### config.mk
export PLATFORM = ihp-sg13g2
export DESIGN_NAME = vga_timing_ctrl
export DESIGN_NICKNAME = d
export VERILOG_FILES = /design/src/rtl/vga_timing_ctrl.sv
export SDC_FILE = /design/constraint.sdc
export NUM_CORES = 1
export LEC_CHECK = 0
export BUFFER_PORTS_ARGS = -buffer_cell sg13g2_buf_2
export CAP_MARGIN = 0
export CORE_ASPECT_RATIO = 1.1
export CORE_MARGIN = 20
export CORE_UTILIZATION = 57
export DETAILED_ROUTE_END_ITERATION = 12
export HOLD_SLACK_MARGIN = 0.06
export PLACE_DENSITY = 0.79
export SLEW_MARGIN = 5
export SYNTH_ARGS = -nofsm -noshare
export SYNTH_HDL_FRONTEND = slang
export SYNTH_SLANG_ARGS = --single-unit
### constraint.sdc
create_clock -name clk -period 2.95 [get_ports clk]
set_input_delay 0.1475 -clock clk [delete_from_list [all_inputs] [get_ports clk]]
set_output_delay 0.1475 -clock clk [all_outputs]
set_load 0.01 [all_outputs]
### src/rtl/vga_timing_ctrl.sv
// vga_timing_ctrl: VGA raster timing (pixel divider, h/v counters, sync/video decode) with frame-committed shadow timing regs; ports: clk/rst, start/stop, cfg_we/cfg_addr/cfg_wdata -> cfg_err/cfg_pending, busy, pix_en, h_count/v_count, hsync/vsync/video_on, line_start/frame_start
module vga_timing_ctrl #(
  parameter int CLK_DIV = 4,
  parameter logic [15:0] H_TOTAL = 16'd800,
  parameter logic [15:0] H_ACTIVE = 16'd640,
  parameter logic [15:0] H_SYNC_START = 16'd656,
  parameter logic [15:0] H_SYNC_END = 16'd752,
  parameter logic [15:0] V_TOTAL = 16'd525,
  parameter logic [15:0] V_ACTIVE = 16'd480,
  parameter logic [15:0] V_SYNC_START = 16'd490,
  parameter logic [15:0] V_SYNC_END = 16'd492,
  parameter bit HS_POL = 1'b0,
  parameter bit VS_POL = 1'b0
) (
  input  logic        clk,
  input  logic        rst,
  input  logic        start,
  input  logic        stop,
  input  logic        cfg_we,
  input  logic [2:0]  cfg_addr,
  input  logic [15:0] cfg_wdata,
  output logic        cfg_err,
  output logic        cfg_pending,
  output logic        busy,
  output logic        pix_en,
  output logic [15:0] h_count,
  output logic [15:0] v_count,
  output logic        hsync,
  output logic        vsync,
  output logic        video_on,
  output logic        line_start,
  output logic        frame_start
);
  typedef enum logic [1:0] {IDLE, RUN, STOPPING} state_t;
  localparam logic [15:0] DIV_MAX = 16'(CLK_DIV - 1);
  localparam logic [7:0][15:0] DEF = {V_SYNC_END, V_SYNC_START, V_ACTIVE, V_TOTAL,
                                      H_SYNC_END, H_SYNC_START, H_ACTIVE, H_TOTAL};
  state_t state, state_nx;
  logic [7:0][15:0] sh, act, sh_nx, act_nx;
  logic [15:0] div, div_nx, h_nx, v_nx;
  logic go, h_wrap, fb, rej, run_nx, ls_nx;
  always_comb begin
    go = state == IDLE && start;
    h_wrap = pix_en && h_count == act[0] - 16'd1;
    fb = h_wrap && v_count == act[4] - 16'd1;
    state_nx = state == IDLE ? (start ? RUN : IDLE)
             : state == RUN ? (stop && !start ? STOPPING : RUN)
             : start ? RUN : fb ? IDLE : STOPPING;
    run_nx = state_nx != IDLE;
    act_nx = go || fb ? sh : act;
    rej = (cfg_addr == 3'd0 || cfg_addr == 3'd4) && cfg_wdata < 16'd2;
    sh_nx = sh;
    if (cfg_we && !rej) sh_nx[cfg_addr] = cfg_wdata;
    div_nx = !run_nx || go || div == DIV_MAX ? '0 : div + 16'd1;
    h_nx = !run_nx || go || h_wrap ? '0 : h_count + 16'(pix_en);
    v_nx = !run_nx || go || fb ? '0 : h_wrap ? v_count + 16'd1 : v_count;
    ls_nx = run_nx && h_nx == '0 && (go || pix_en);
  end
  always_ff @(posedge clk) begin
    if (rst) begin
      state <= IDLE;
      sh <= DEF;
      act <= DEF;
      div <= '0;
      h_count <= '0;
      v_count <= '0;
      pix_en <= 1'b0;
      busy <= 1'b0;
      hsync <= !HS_POL;
      vsync <= !VS_POL;
      video_on <= 1'b0;
      line_start <= 1'b0;
      frame_start <= 1'b0;
      cfg_err <= 1'b0;
      cfg_pending <= 1'b0;
    end else begin
      state <= state_nx;
      sh <= sh_nx;
      act <= act_nx;
      div <= div_nx;
      h_count <= h_nx;
      v_count <= v_nx;
      pix_en <= run_nx && div_nx == DIV_MAX;
      busy <= run_nx;
      hsync <= run_nx && h_nx >= act_nx[2] && h_nx < act_nx[3] ? HS_POL : !HS_POL;
      vsync <= run_nx && v_nx >= act_nx[6] && v_nx < act_nx[7] ? VS_POL : !VS_POL;
      video_on <= run_nx && h_nx < act_nx[1] && v_nx < act_nx[5];
      line_start <= ls_nx;
      frame_start <= ls_nx && v_nx == '0;
      cfg_err <= cfg_we && rej;
      cfg_pending <= sh_nx != act_nx;
    end
  end
endmodule

### ihp-sg13g2_excerpts/config.mk
# From ihp-sg13g2/config.mk (excerpt)
# A value set with ?= is a default, which the design's own settings replace.
export DONT_USE_CELLS += \
sg13g2_lgcp_1 \
sg13g2_sighold \
sg13g2_slgcp_1 \
sg13g2_dfrbp_2
export MIN_ROUTING_LAYER    ?= Metal2
export MAX_ROUTING_LAYER    ?= Metal5
### ihp-sg13g2_excerpts/tech.lef
# From ihp-sg13g2/lef/sg13g2_tech.lef (excerpt)
LAYER Metal1
  TYPE ROUTING ;
  DIRECTION HORIZONTAL ;
  PITCH 0.42 ;
  WIDTH 0.16 ;
END Metal1
LAYER Metal2
  TYPE ROUTING ;
  DIRECTION VERTICAL ;
  PITCH 0.48 ;
  WIDTH 0.20 ;
END Metal2
LAYER Metal3
  TYPE ROUTING ;
  DIRECTION HORIZONTAL ;
  PITCH 0.42 ;
  WIDTH 0.20 ;
END Metal3
LAYER Metal4
  TYPE ROUTING ;
  DIRECTION VERTICAL ;
  PITCH 0.48 ;
  WIDTH 0.20 ;
END Metal4
LAYER Metal5
  TYPE ROUTING ;
  DIRECTION HORIZONTAL ;
  PITCH 0.42 ;
  WIDTH 0.20 ;
END Metal5
# From ihp-sg13g2/lef/sg13g2_stdcell.lef (excerpt)
SITE CoreSite
  CLASS CORE ;
  SIZE 0.48 BY 3.78 ;
END CoreSite
### ihp-sg13g2_excerpts/setRC.tcl
# From ihp-sg13g2/setRC.tcl (excerpt)
# Resistance in kohm and capacitance in pF, per um of wire. Final timing uses extracted values instead.
set_layer_rc -layer Metal2 -resistance 2.53519E-03 -capacitance 1.69121E-04
set_layer_rc -layer Metal3 -resistance 1.54329E-03 -capacitance 1.82832E-04
set_layer_rc -layer Metal4 -resistance 6.31424E-04 -capacitance 1.66454E-04
set_layer_rc -layer Metal5 -resistance 6.84051E-04 -capacitance 8.57431E-05
set_wire_rc -signal -resistance 2.07259E-03 -capacitance 1.73072E-04
set_wire_rc -clock -resistance 2.48603E-03 -capacitance 1.44812E-04
### ihp-sg13g2_excerpts/cells.lib
/* Parts of the Liberty data used for synthesis and timing (excerpt, values as in the source).
   Cells: for some kinds of gate, the type with the most instances after synthesis. It also covers
   part of the worst setup path after layout. Some of that path's arcs have their delay table, with
   only the index points near the path's slews and loads. Of an arc's conditions, only those that
   set its delay on the path are kept. The other tables are samples, cut to their first index
   points. Everything else is left out. */
/* ihp-sg13g2/lib/sg13g2_stdcell_typ_1p20V_25C.lib */
library (sg13g2_stdcell_typ_1p20V_25C) {
  delay_model : table_lookup;
  capacitive_load_unit (1,pf);
  leakage_power_unit : "1pW";
  time_unit : "1ns";
  voltage_unit : "1V";
  input_threshold_pct_fall : 50;
  input_threshold_pct_rise : 50;
  nom_temperature : 25;
  nom_voltage : 1.2;
  output_threshold_pct_fall : 50;
  output_threshold_pct_rise : 50;
  slew_lower_threshold_pct_fall : 20;
  slew_lower_threshold_pct_rise : 20;
  slew_upper_threshold_pct_fall : 80;
  slew_upper_threshold_pct_rise : 80;
  operating_conditions (sg13g2_stdcell_typ_1p20V_25C) {
    process : 1;
    temperature : 25;
    voltage : 1.2;
  }
  lu_table_template (TIMING_DELAY_7x7ds1) {
    variable_1 : input_net_transition;
    variable_2 : total_output_net_capacitance;
  }
  power_lut_template (passive_POWER_7x1ds1) {
    variable_1 : input_transition_time;
  }
  cell (sg13g2_a21oi_1) {
    area : 9.072;
    cell_leakage_power : 114.477;
    pin (Y) {
      direction : "output";
      function : "!((A1*A2)+B1)";
      max_capacitance : 0.3;
    }
    pin (A1) {
      direction : "input";
      capacitance : 0.00301392;
      rise_capacitance : 0.00298592;
      fall_capacitance : 0.00304192;
    }
    pin (A2) {
      direction : "input";
      capacitance : 0.00304949;
      rise_capacitance : 0.00309582;
      fall_capacitance : 0.00300316;
    }
    pin (B1) {
      direction : "input";
      capacitance : 0.00287829;
      rise_capacitance : 0.0029488;
      fall_capacitance : 0.00280779;
    }
  }
  cell (sg13g2_a221oi_1) {
    area : 14.5152;
    pin (Y) {
      direction : "output";
      function : "!((A1*A2)+(B1*B2)+C1)";
      max_capacitance : 0.3;
      timing () {
        related_pin : "B2";
        timing_sense : negative_unate;
        timing_type : combinational;
        when : "(A1 * !A2 * B1 * !C1)";
        cell_rise (TIMING_DELAY_7x7ds1) {
          index_1 ("0.0186, 0.0966");
          index_2 ("0.001, 0.0234, 0.039");
          values ( \
            "0.107336, 0.3069, 0.444153", \
            "0.136267, 0.33759, 0.475176" \
          );
        }
      }
    }
    pin (A1) {
      direction : "input";
      capacitance : 0.00296655;
      rise_capacitance : 0.00294125;
      fall_capacitance : 0.00299185;
    }
    pin (A2) {
      direction : "input";
      capacitance : 0.00300247;
      rise_capacitance : 0.00305076;
      fall_capacitance : 0.00295419;
    }
    pin (B1) {
      direction : "input";
      capacitance : 0.00292453;
      rise_capacitance : 0.00291621;
      fall_capacitance : 0.00293285;
    }
    pin (B2) {
      direction : "input";
      capacitance : 0.00302059;
      rise_capacitance : 0.00308525;
      fall_capacitance : 0.00295594;
    }
    pin (C1) {
      direction : "input";
      capacitance : 0.0028559;
      rise_capacitance : 0.00293337;
      fall_capacitance : 0.00277843;
    }
  }
  cell (sg13g2_buf_1) {
    area : 7.2576;
    cell_leakage_power : 110.317;
    pin (X) {
      direction : "output";
      function : "A";
      max_capacitance : 0.3;
    }
    pin (A) {
      direction : "input";
      capacitance : 0.00226339;
      rise_capacitance : 0.00229273;
      fall_capacitance : 0.00223405;
    }
  }
  cell (sg13g2_buf_2) {
    area : 9.072;
    pin (X) {
      direction : "output";
      function : "A";
      max_capacitance : 0.6;
      timing () {
        related_pin : "A";
        timing_sense : positive_unate;
        timing_type : combinational;
        cell_fall (TIMING_DELAY_7x7ds1) {
          index_1 ("0.0186, 0.0966");
          index_2 ("0.001, 0.0468");
          values ( \
            "0.0610477, 0.122568", \
            "0.0973287, 0.160149" \
          );
        }
      }
    }
    pin (A) {
      direction : "input";
      capacitance : 0.00261926;
      rise_capacitance : 0.002663;
      fall_capacitance : 0.00257552;
    }
  }
  cell (sg13g2_dfrbpq_1) {
    area : 48.9888;
    cell_leakage_power : 510.516;
    pin (Q) {
      direction : "output";
      function : "IQ";
      max_capacitance : 0.3;
    }
    pin (CLK) {
      direction : "input";
      capacitance : 0.00276968;
      rise_capacitance : 0.00296935;
      fall_capacitance : 0.00253673;
      internal_power () {
        rise_power (passive_POWER_7x1ds1) {
          index_1 ("0.0186, 0.0966");
          values ( \
            "0.0110468, 0.0106605" \
          );
        }
      }
    }
    pin (D) {
      direction : "input";
      capacitance : 0.00141962;
      rise_capacitance : 0.00140953;
      fall_capacitance : 0.00142972;
    }
    pin (RESET_B) {
      direction : "input";
      capacitance : 0.00508666;
      rise_capacitance : 0.00509659;
      fall_capacitance : 0.00507838;
    }
    ff (IQ,IQN) {
      clear : "RESET_B'";
      clocked_on : "CLK";
      next_state : "D";
    }
  }
  cell (sg13g2_nand2_1) {
    area : 7.2576;
    cell_leakage_power : 81.2456;
    pin (Y) {
      direction : "output";
      function : "!(A*B)";
      max_capacitance : 0.3;
    }
    pin (A) {
      direction : "input";
      capacitance : 0.00288593;
      rise_capacitance : 0.00292764;
      fall_capacitance : 0.00284422;
    }
    pin (B) {
      direction : "input";
      capacitance : 0.00297812;
      rise_capacitance : 0.00309603;
      fall_capacitance : 0.0028602;
    }
  }
  cell (sg13g2_nand4_1) {
    area : 10.8864;
    pin (Y) {
      direction : "output";
      function : "!(A*B*C*D)";
      max_capacitance : 0.3;
      timing () {
        related_pin : "C";
        timing_sense : negative_unate;
        timing_type : combinational;
        cell_fall (TIMING_DELAY_7x7ds1) {
          index_1 ("0.174, 0.3294");
          index_2 ("0.001, 0.0234");
          values ( \
            "0.122763, 0.31317", \
            "0.149237, 0.359991" \
          );
        }
      }
    }
    pin (A) {
      direction : "input";
      capacitance : 0.00287103;
      rise_capacitance : 0.00290247;
      fall_capacitance : 0.00283958;
    }
    pin (B) {
      direction : "input";
      capacitance : 0.00301034;
      rise_capacitance : 0.00310698;
      fall_capacitance : 0.00291369;
    }
    pin (C) {
      direction : "input";
      capacitance : 0.00302907;
      rise_capacitance : 0.00313842;
      fall_capacitance : 0.00291972;
    }
    pin (D) {
      direction : "input";
      capacitance : 0.00299934;
      rise_capacitance : 0.00312127;
      fall_capacitance : 0.00287742;
    }
  }
  cell (sg13g2_nor4_2) {
    area : 21.7728;
    pin (Y) {
      direction : "output";
      function : "!(A+B+C+D)";
      max_capacitance : 0.6;
      timing () {
        related_pin : "B";
        timing_sense : negative_unate;
        timing_type : combinational;
        cell_rise (TIMING_DELAY_7x7ds1) {
          index_1 ("0.0186, 0.0966, 0.174");
          index_2 ("0.001, 0.0468, 0.078");
          values ( \
            "0.106402, 0.381209, 0.565723", \
            "0.131772, 0.407908, 0.592791", \
            "0.148284, 0.429142, 0.614416" \
          );
        }
      }
    }
    pin (A) {
      direction : "input";
      capacitance : 0.00575888;
      rise_capacitance : 0.00569235;
      fall_capacitance : 0.0058254;
    }
    pin (B) {
      direction : "input";
      capacitance : 0.00571716;
      rise_capacitance : 0.00569981;
      fall_capacitance : 0.0057345;
    }
    pin (C) {
      direction : "input";
      capacitance : 0.00567206;
      rise_capacitance : 0.00570015;
      fall_capacitance : 0.00564397;
    }
    pin (D) {
      direction : "input";
      capacitance : 0.00553397;
      rise_capacitance : 0.00571868;
      fall_capacitance : 0.00534926;
    }
  }
  cell (sg13g2_o21ai_1) {
    area : 9.072;
    cell_leakage_power : 126.64;
    pin (Y) {
      direction : "output";
      function : "!((A1+A2)*B1)";
      max_capacitance : 0.3;
      timing () {
        related_pin : "B1";
        timing_sense : negative_unate;
        timing_type : combinational;
        when : "(!A1 * A2)";
        cell_rise (TIMING_DELAY_7x7ds1) {
          index_1 ("0.0186, 0.0966, 0.174");
          index_2 ("0.001, 0.0234, 0.039");
          values ( \
            "0.0262113, 0.103863, 0.156151", \
            "0.049992, 0.147256, 0.200681", \
            "0.0625123, 0.18345, 0.241251" \
          );
        }
      }
    }
    pin (A1) {
      direction : "input";
      capacitance : 0.00337155;
      rise_capacitance : 0.00346418;
      fall_capacitance : 0.00327892;
    }
    pin (A2) {
      direction : "input";
      capacitance : 0.0033406;
      rise_capacitance : 0.00352754;
      fall_capacitance : 0.00315366;
    }
    pin (B1) {
      direction : "input";
      capacitance : 0.00320963;
      rise_capacitance : 0.00329962;
      fall_capacitance : 0.00311964;
    }
  }
  cell (sg13g2_or4_1) {
    area : 14.5152;
    pin (X) {
      direction : "output";
      function : "(A+B+C+D)";
      max_capacitance : 0.3;
      timing () {
        related_pin : "A";
        timing_sense : positive_unate;
        timing_type : combinational;
        cell_fall (TIMING_DELAY_7x7ds1) {
          index_1 ("0.0186, 0.0966, 0.174");
          index_2 ("0.001, 0.0234");
          values ( \
            "0.186325, 0.273292", \
            "0.21251, 0.299456", \
            "0.231399, 0.318971" \
          );
        }
      }
    }
    pin (A) {
      direction : "input";
      capacitance : 0.00258785;
      rise_capacitance : 0.00260102;
      fall_capacitance : 0.00257468;
    }
    pin (B) {
      direction : "input";
      capacitance : 0.00249715;
      rise_capacitance : 0.00253225;
      fall_capacitance : 0.00246206;
    }
    pin (C) {
      direction : "input";
      capacitance : 0.00246439;
      rise_capacitance : 0.00251537;
      fall_capacitance : 0.00241342;
    }
    pin (D) {
      direction : "input";
      capacitance : 0.00238229;
      rise_capacitance : 0.00248657;
      fall_capacitance : 0.00227801;
    }
  }
  cell (sg13g2_xnor2_1) {
    area : 14.5152;
    pin (Y) {
      direction : "output";
      function : "!(A^B)";
      max_capacitance : 0.3;
      timing () {
        related_pin : "A";
        timing_sense : non_unate;
        timing_type : combinational;
        cell_rise (TIMING_DELAY_7x7ds1) {
          index_1 ("0.0186, 0.0966, 0.174");
          index_2 ("0.001, 0.0234");
          values ( \
            "0.0543961, 0.186415", \
            "0.0819378, 0.218583", \
            "0.0990472, 0.246367" \
          );
        }
      }
    }
    pin (A) {
      direction : "input";
      capacitance : 0.00562179;
      rise_capacitance : 0.00565498;
      fall_capacitance : 0.0055886;
    }
    pin (B) {
      direction : "input";
      capacitance : 0.00508831;
      rise_capacitance : 0.00510961;
      fall_capacitance : 0.00506701;
    }
  }
}
---- The excerpt's cells in the synthesized netlist ----
cells by type
  cell                           number  total area (um^2)
  dfrbpq_1                       315     15431.5
  buf_1                          293     2126.5
  nand2_1                        288     2090.2
  o21ai_1                        219     1986.8
  a21oi_1                        171     1551.3
  xnor2_1                        112     1625.7
  nand4_1                        45      489.9
  buf_2                          45      408.2
  a221oi_1                       44      638.7
  or4_1                          14      203.2
  nor4_2                         9       196.0
  types not in the excerpt (25)  1195    12971.8
  all cells                      2750    39719.7

---- Slew, load and delay along the final worst setup path ----
Extracted parasitics: loads include the wires, and delays are computed at the effective capacitance, not at the whole load.
launch
  path kind ............................... reg-to-reg
  launch clock arrival .................... 0.3194 ns
arcs
  cell      arc       transitions   input wire delay (ns)  input slew (ns)  load (pF)  arc delay (ns)
  dfrbpq_2  CLK -> Q  rise -> fall  0.0000                 0.0273           0.0098     0.1829
  buf_1     A -> X    fall -> fall  0.0001                 0.0288           0.0038     0.0639
  or4_1     A -> X    fall -> fall  0.0000                 0.0222           0.0179     0.2527
  buf_1     A -> X    fall -> fall  0.0004                 0.0919           0.0093     0.1045
  or4_1     C -> X    fall -> fall  0.0001                 0.0393           0.0085     0.2022
  a21o_1    B1 -> X   fall -> fall  0.0000                 0.0578           0.0085     0.1280
  a22oi_1   A2 -> Y   fall -> rise  0.0001                 0.0423           0.0043     0.0898
  o21ai_1   B1 -> Y   rise -> fall  0.0000                 0.0805           0.0049     0.0660
  buf_4     A -> X    fall -> fall  0.0000                 0.0537           0.0295     0.0987
  buf_2     A -> X    fall -> fall  0.0015                 0.0370           0.0307     0.1094
  buf_1     A -> X    fall -> fall  0.0002                 0.0591           0.0369     0.1553
  nor4_2    B -> Y    fall -> rise  0.0009                 0.1197           0.0081     0.1798
  xnor2_1   A -> Y    rise -> rise  0.0001                 0.1312           0.0217     0.2202
  nand4_1   C -> Y    rise -> fall  0.0004                 0.2069           0.0089     0.1968
  o21ai_1   B1 -> Y   fall -> rise  0.0002                 0.1485           0.0145     0.1264
  a221oi_1  C1 -> Y   rise -> fall  0.0002                 0.1752           0.0036     0.0748
  or3_1     A -> X    fall -> fall  0.0000                 0.0825           0.0115     0.1902
  a221oi_1  B2 -> Y   fall -> rise  0.0002                 0.0589           0.0151     0.2487
  nor4_2    A -> Y    rise -> fall  0.0002                 0.2472           0.0089     0.1131
  nor4_2    A -> Y    fall -> rise  0.0001                 0.0753           0.0159     0.2192
  a21oi_2   A2 -> Y   rise -> fall  0.0004                 0.1892           0.0099     0.1130
  o21ai_1   A1 -> Y   fall -> rise  0.0001                 0.0656           0.0088     0.1392
  nand4_1   A -> Y    rise -> fall  0.0001                 0.1214           0.0019     0.0968
at the end point
  data arrival time ....................... 3.6963 ns
  data required time ...................... 3.1300 ns
  path slack .............................. -0.5663 ns

==> impl_metrics.json <==
{
  "clk_latency_ps": 320,
  "leakage_uw": 1.58,
  "wire_per_inst_microns": 31.1,
  "path_cells": "buf_1, or4_1, buf_1, or4_1, a21o_1, a22oi_1, o21ai_1, buf_4, buf_2, buf_1, nor4_2, xnor2_1, nand4_1, o21ai_1, a221oi_1, or3_1, a221oi_1, nor4_2, nor4_2, a21oi_2, o21ai_1, nand4_1",
  "ys.flop_type": "dfrbpq_1",
  "gr-total-overflow": 0,
  "syn_area_sq_um": 39700,
  "syn2layout_area_growth_pct": 21.9,
  "fin_worst_skew_ps": 8.90,
  "multiInputGateArea_sq_um": 20700,
  "critPathCaptureType": "flip-flop",
  "p_comb_frac": 0.093,
  "synthesis.instances": 2750,
  "hold_violations": 0,
  "slew_viol_final": 0,
  "violations": "setup timing",
  "die_area_sq_um": 92400,
  "seqCellArea_sq_um": 15400,
  "cp_slowest_cell": "or4_1",
  "worst_pin_slew_ps": 350,
  "firstDrtPassIters": 5,
  "antenna_found_initial": 0,
  "drc": 0,
  "synth_top_area_cell": "dfrbpq_1",
  "seq_area_frac_synth": 0.389,
  "p_per_area_nw_per_um2": 212,
  "synth.area.top_cells": "dfrbpq_1 39%, mux2_1 7.2%, buf_1 5.4%",
  "drive_above_1_share": 0.0947,
  "dp_hpwl_microns": 90200,
  "htree_levels": 3,
  "gp_congestion": 0.574,
  "yosysWarningCount": 1,
  "startpoint_type": "flip-flop",
  "final_util": 0.707,
  "ys_types": 36,
  "worstPathArrival_ps": 3700,
  "clockBufferDepth": 3,
  "status": "finished, violations left",
  "crit_fanout": 5,
  "drtIter0Drc": 2277,
  "max_stage_delay_ps": 250,
  "fill_cells": 3140,
  "grt_max_degree": 9,
  "max_clock_freq_ghz": 0.284,
  "vias": 23500,
  "intPower_uw": 8350,
  "core_sq_um": 68500,
  "final.setup.tns_ps": -2070,
  "antenna_left": 0,
  "switching_share": 0.187,
  "placementRows": 72,
  "maxCapViolCount": 0,
  "die_y_microns": 317,
  "ys_ff_latch": 315,
  "clkSlewWorstSetupHoldPaths_ps": 30,
  "grt_pass1_vias": 21700,
  "finalSetupViolations": 5,
  "setup_ws_ps": -566,
  "peakVddDrop_v": 0.00521,
  "diodes": 0,
  "p_sw_uw": 1930,
  "period_share": 1.19,
  "grtUsageTotal": 0.153,
  "netlist.area_leader.share": 0.389,
  "place_area_sq_um": 45300,
  "hp-class": "in2reg",
  "initial_core_util": 0.580,
  "cts_tree": "done",
  "layout_min_cycle_time_ps": 3520,
  "postRouteWirelength_microns": 112000,
  "pin_count": 65,
  "worstSetupPathType": "reg2reg",
  "taps": 0,
  "vias_per_cell": 6.54,
  "cts_inserted_buffers": 49,
  "seqPwrFrac": 0.561,
  "stdcell_area_sq_um": 48400,
  "io_buffer_count": 64,
  "synth.avg_cell_area_sq_um": 14.4,
  "drv_fanout": 0,
  "rsz0062_at_grt": "true",
  "clock-root-buffer": "buf_8",
  "die_x_microns": 292,
  "cp_data_required_time_ps": 3130,
  "clockPowerShare": 0.346,
  "layout.nets": 3615,
  "grt_pass1_wl_microns": 163000,
  "clock_sinks": 315,
  "relSlewSlack": 0.861
}
-- repair_timing --
action | CTS | global route
pin swaps | 53 | 70
setup buffers | 35 | 28
gates resized for setup | 45 | 42
hold endpoints to repair | 7 | 0
hold buffers | 7 | 0
setup endpoints to repair | 7 | 19
-- per-layer routing --
layer   vias up  part of all wire  wire, microns  global-route usage
Metal1    10900                 -              -                   -
Metal2    10800              0.45          50600               0.382
Metal3     1833              0.40          45200               0.221
Metal4       36              0.14          15500              0.0274
Metal5        -            0.0031            347            0.000594
-- worst paths after layout --
check | from | to | slack (ps) | cells after the start
max | act[1] | vsync | -570 | 22
min | cfg_wdata[8] | sh[56] | 190 | 4
max reg2reg | act[1] | vsync | -570 | 22
min reg2reg | sh[40] | sh[40] | 320 | 2
-- per-stage QoR --
stage               total power, uW  std cells  setup slack (ps)  hold slack (ps)
finish                        10300       3590              -566              186
global route                  10500       3590              -766              164
CTS                           10200       3567              -508              153
detailed placement             6680       3476              -855              306
global placement               6670       3476              -734              289
floorplan                      6360       3064              10.2              237
-- sequential cells by signal (all words and copies together) (netlist names), 2 cells and up --
signal and cells:
act 128, v_count 16, sh 128, h_count 16, div 16, state 2
-- cell usage after synthesis (57+ instances only) --
master	instances
nand3_1	78
or2_1	92
and2_1	67
inv_1	74
xor2_1	57
xnor2_1	112
nor2b_1	125
dfrbpq_1	315
a22oi_1	78
o21ai_1	219
buf_1	293
nor2_1	165
nand2b_1	86
a21oi_1	171
nand2_1	288
mux2_1	158
-- kinds of logic after synthesis --
family,after synthesis,synth area share
muxes,158,0.0722
xor gates and xnor gates,169,0.0618
buffers and inverters,459,0.0953
AOI/OAI and AO/OA,542,0.136
and+or+nand+nor,1106,0.246
other,1,0.000183
DFF,315,0.389
-- final cells by class --
class,count,share of cell area
tie,315,0.0472
sequential,315,0.319
multi-input combinational,1975,0.428
clock buffer,50,0.0428
inverter,74,0.00843
timing repair buffer,861,0.155
-- power by group through the flow --
stage / Combinational [uW] / Clock (uW) / Sequential (uW)
CTS: 901 / 3530 / 5770
floorplan: 558 / 0 / 5800
global route: 1010 / 3670 / 5770
finish: 951 / 3560 / 5770
global placement: 852 / 0 / 5810
detailed placement: 869 / 0 / 5820
-- placed cells by master, fill, tap and decap left out, drive strengths merged --
cell type,Yosys,routed
buf,385,904
tiehi,1,315
dfrbpq,315,315
nand2,290,290
o21ai,219,219
a21oi,177,177
nor2,166,166
mux2,158,158
nor2b,125,125
xnor2,112,112
or2,92,92
nand2b,86,86
a22oi,78,78
nand3,78,78
inv,74,74
and2,67,67
xor2,57,57
nor3,52,52
nor4,51,51
nand4,45,45
a221oi,44,44
a21o,24,24
or4,14,14
nand3b,13,13
and4,11,11
and3,9,9
or3,7,7
dlygate4sd3,0,7
-- worst max-delay path, delay by kind of cell (launching register included) --
kind | cells | cell delay [ps]
and+or+nand+nor | 8 | 1450
xor gates and xnor gates | 1 | 220
AOI/OAI and AO/OA | 8 | 990
DFF | 1 | 180
buffers and inverters | 5 | 530
(Power assumes the default switching activity.)
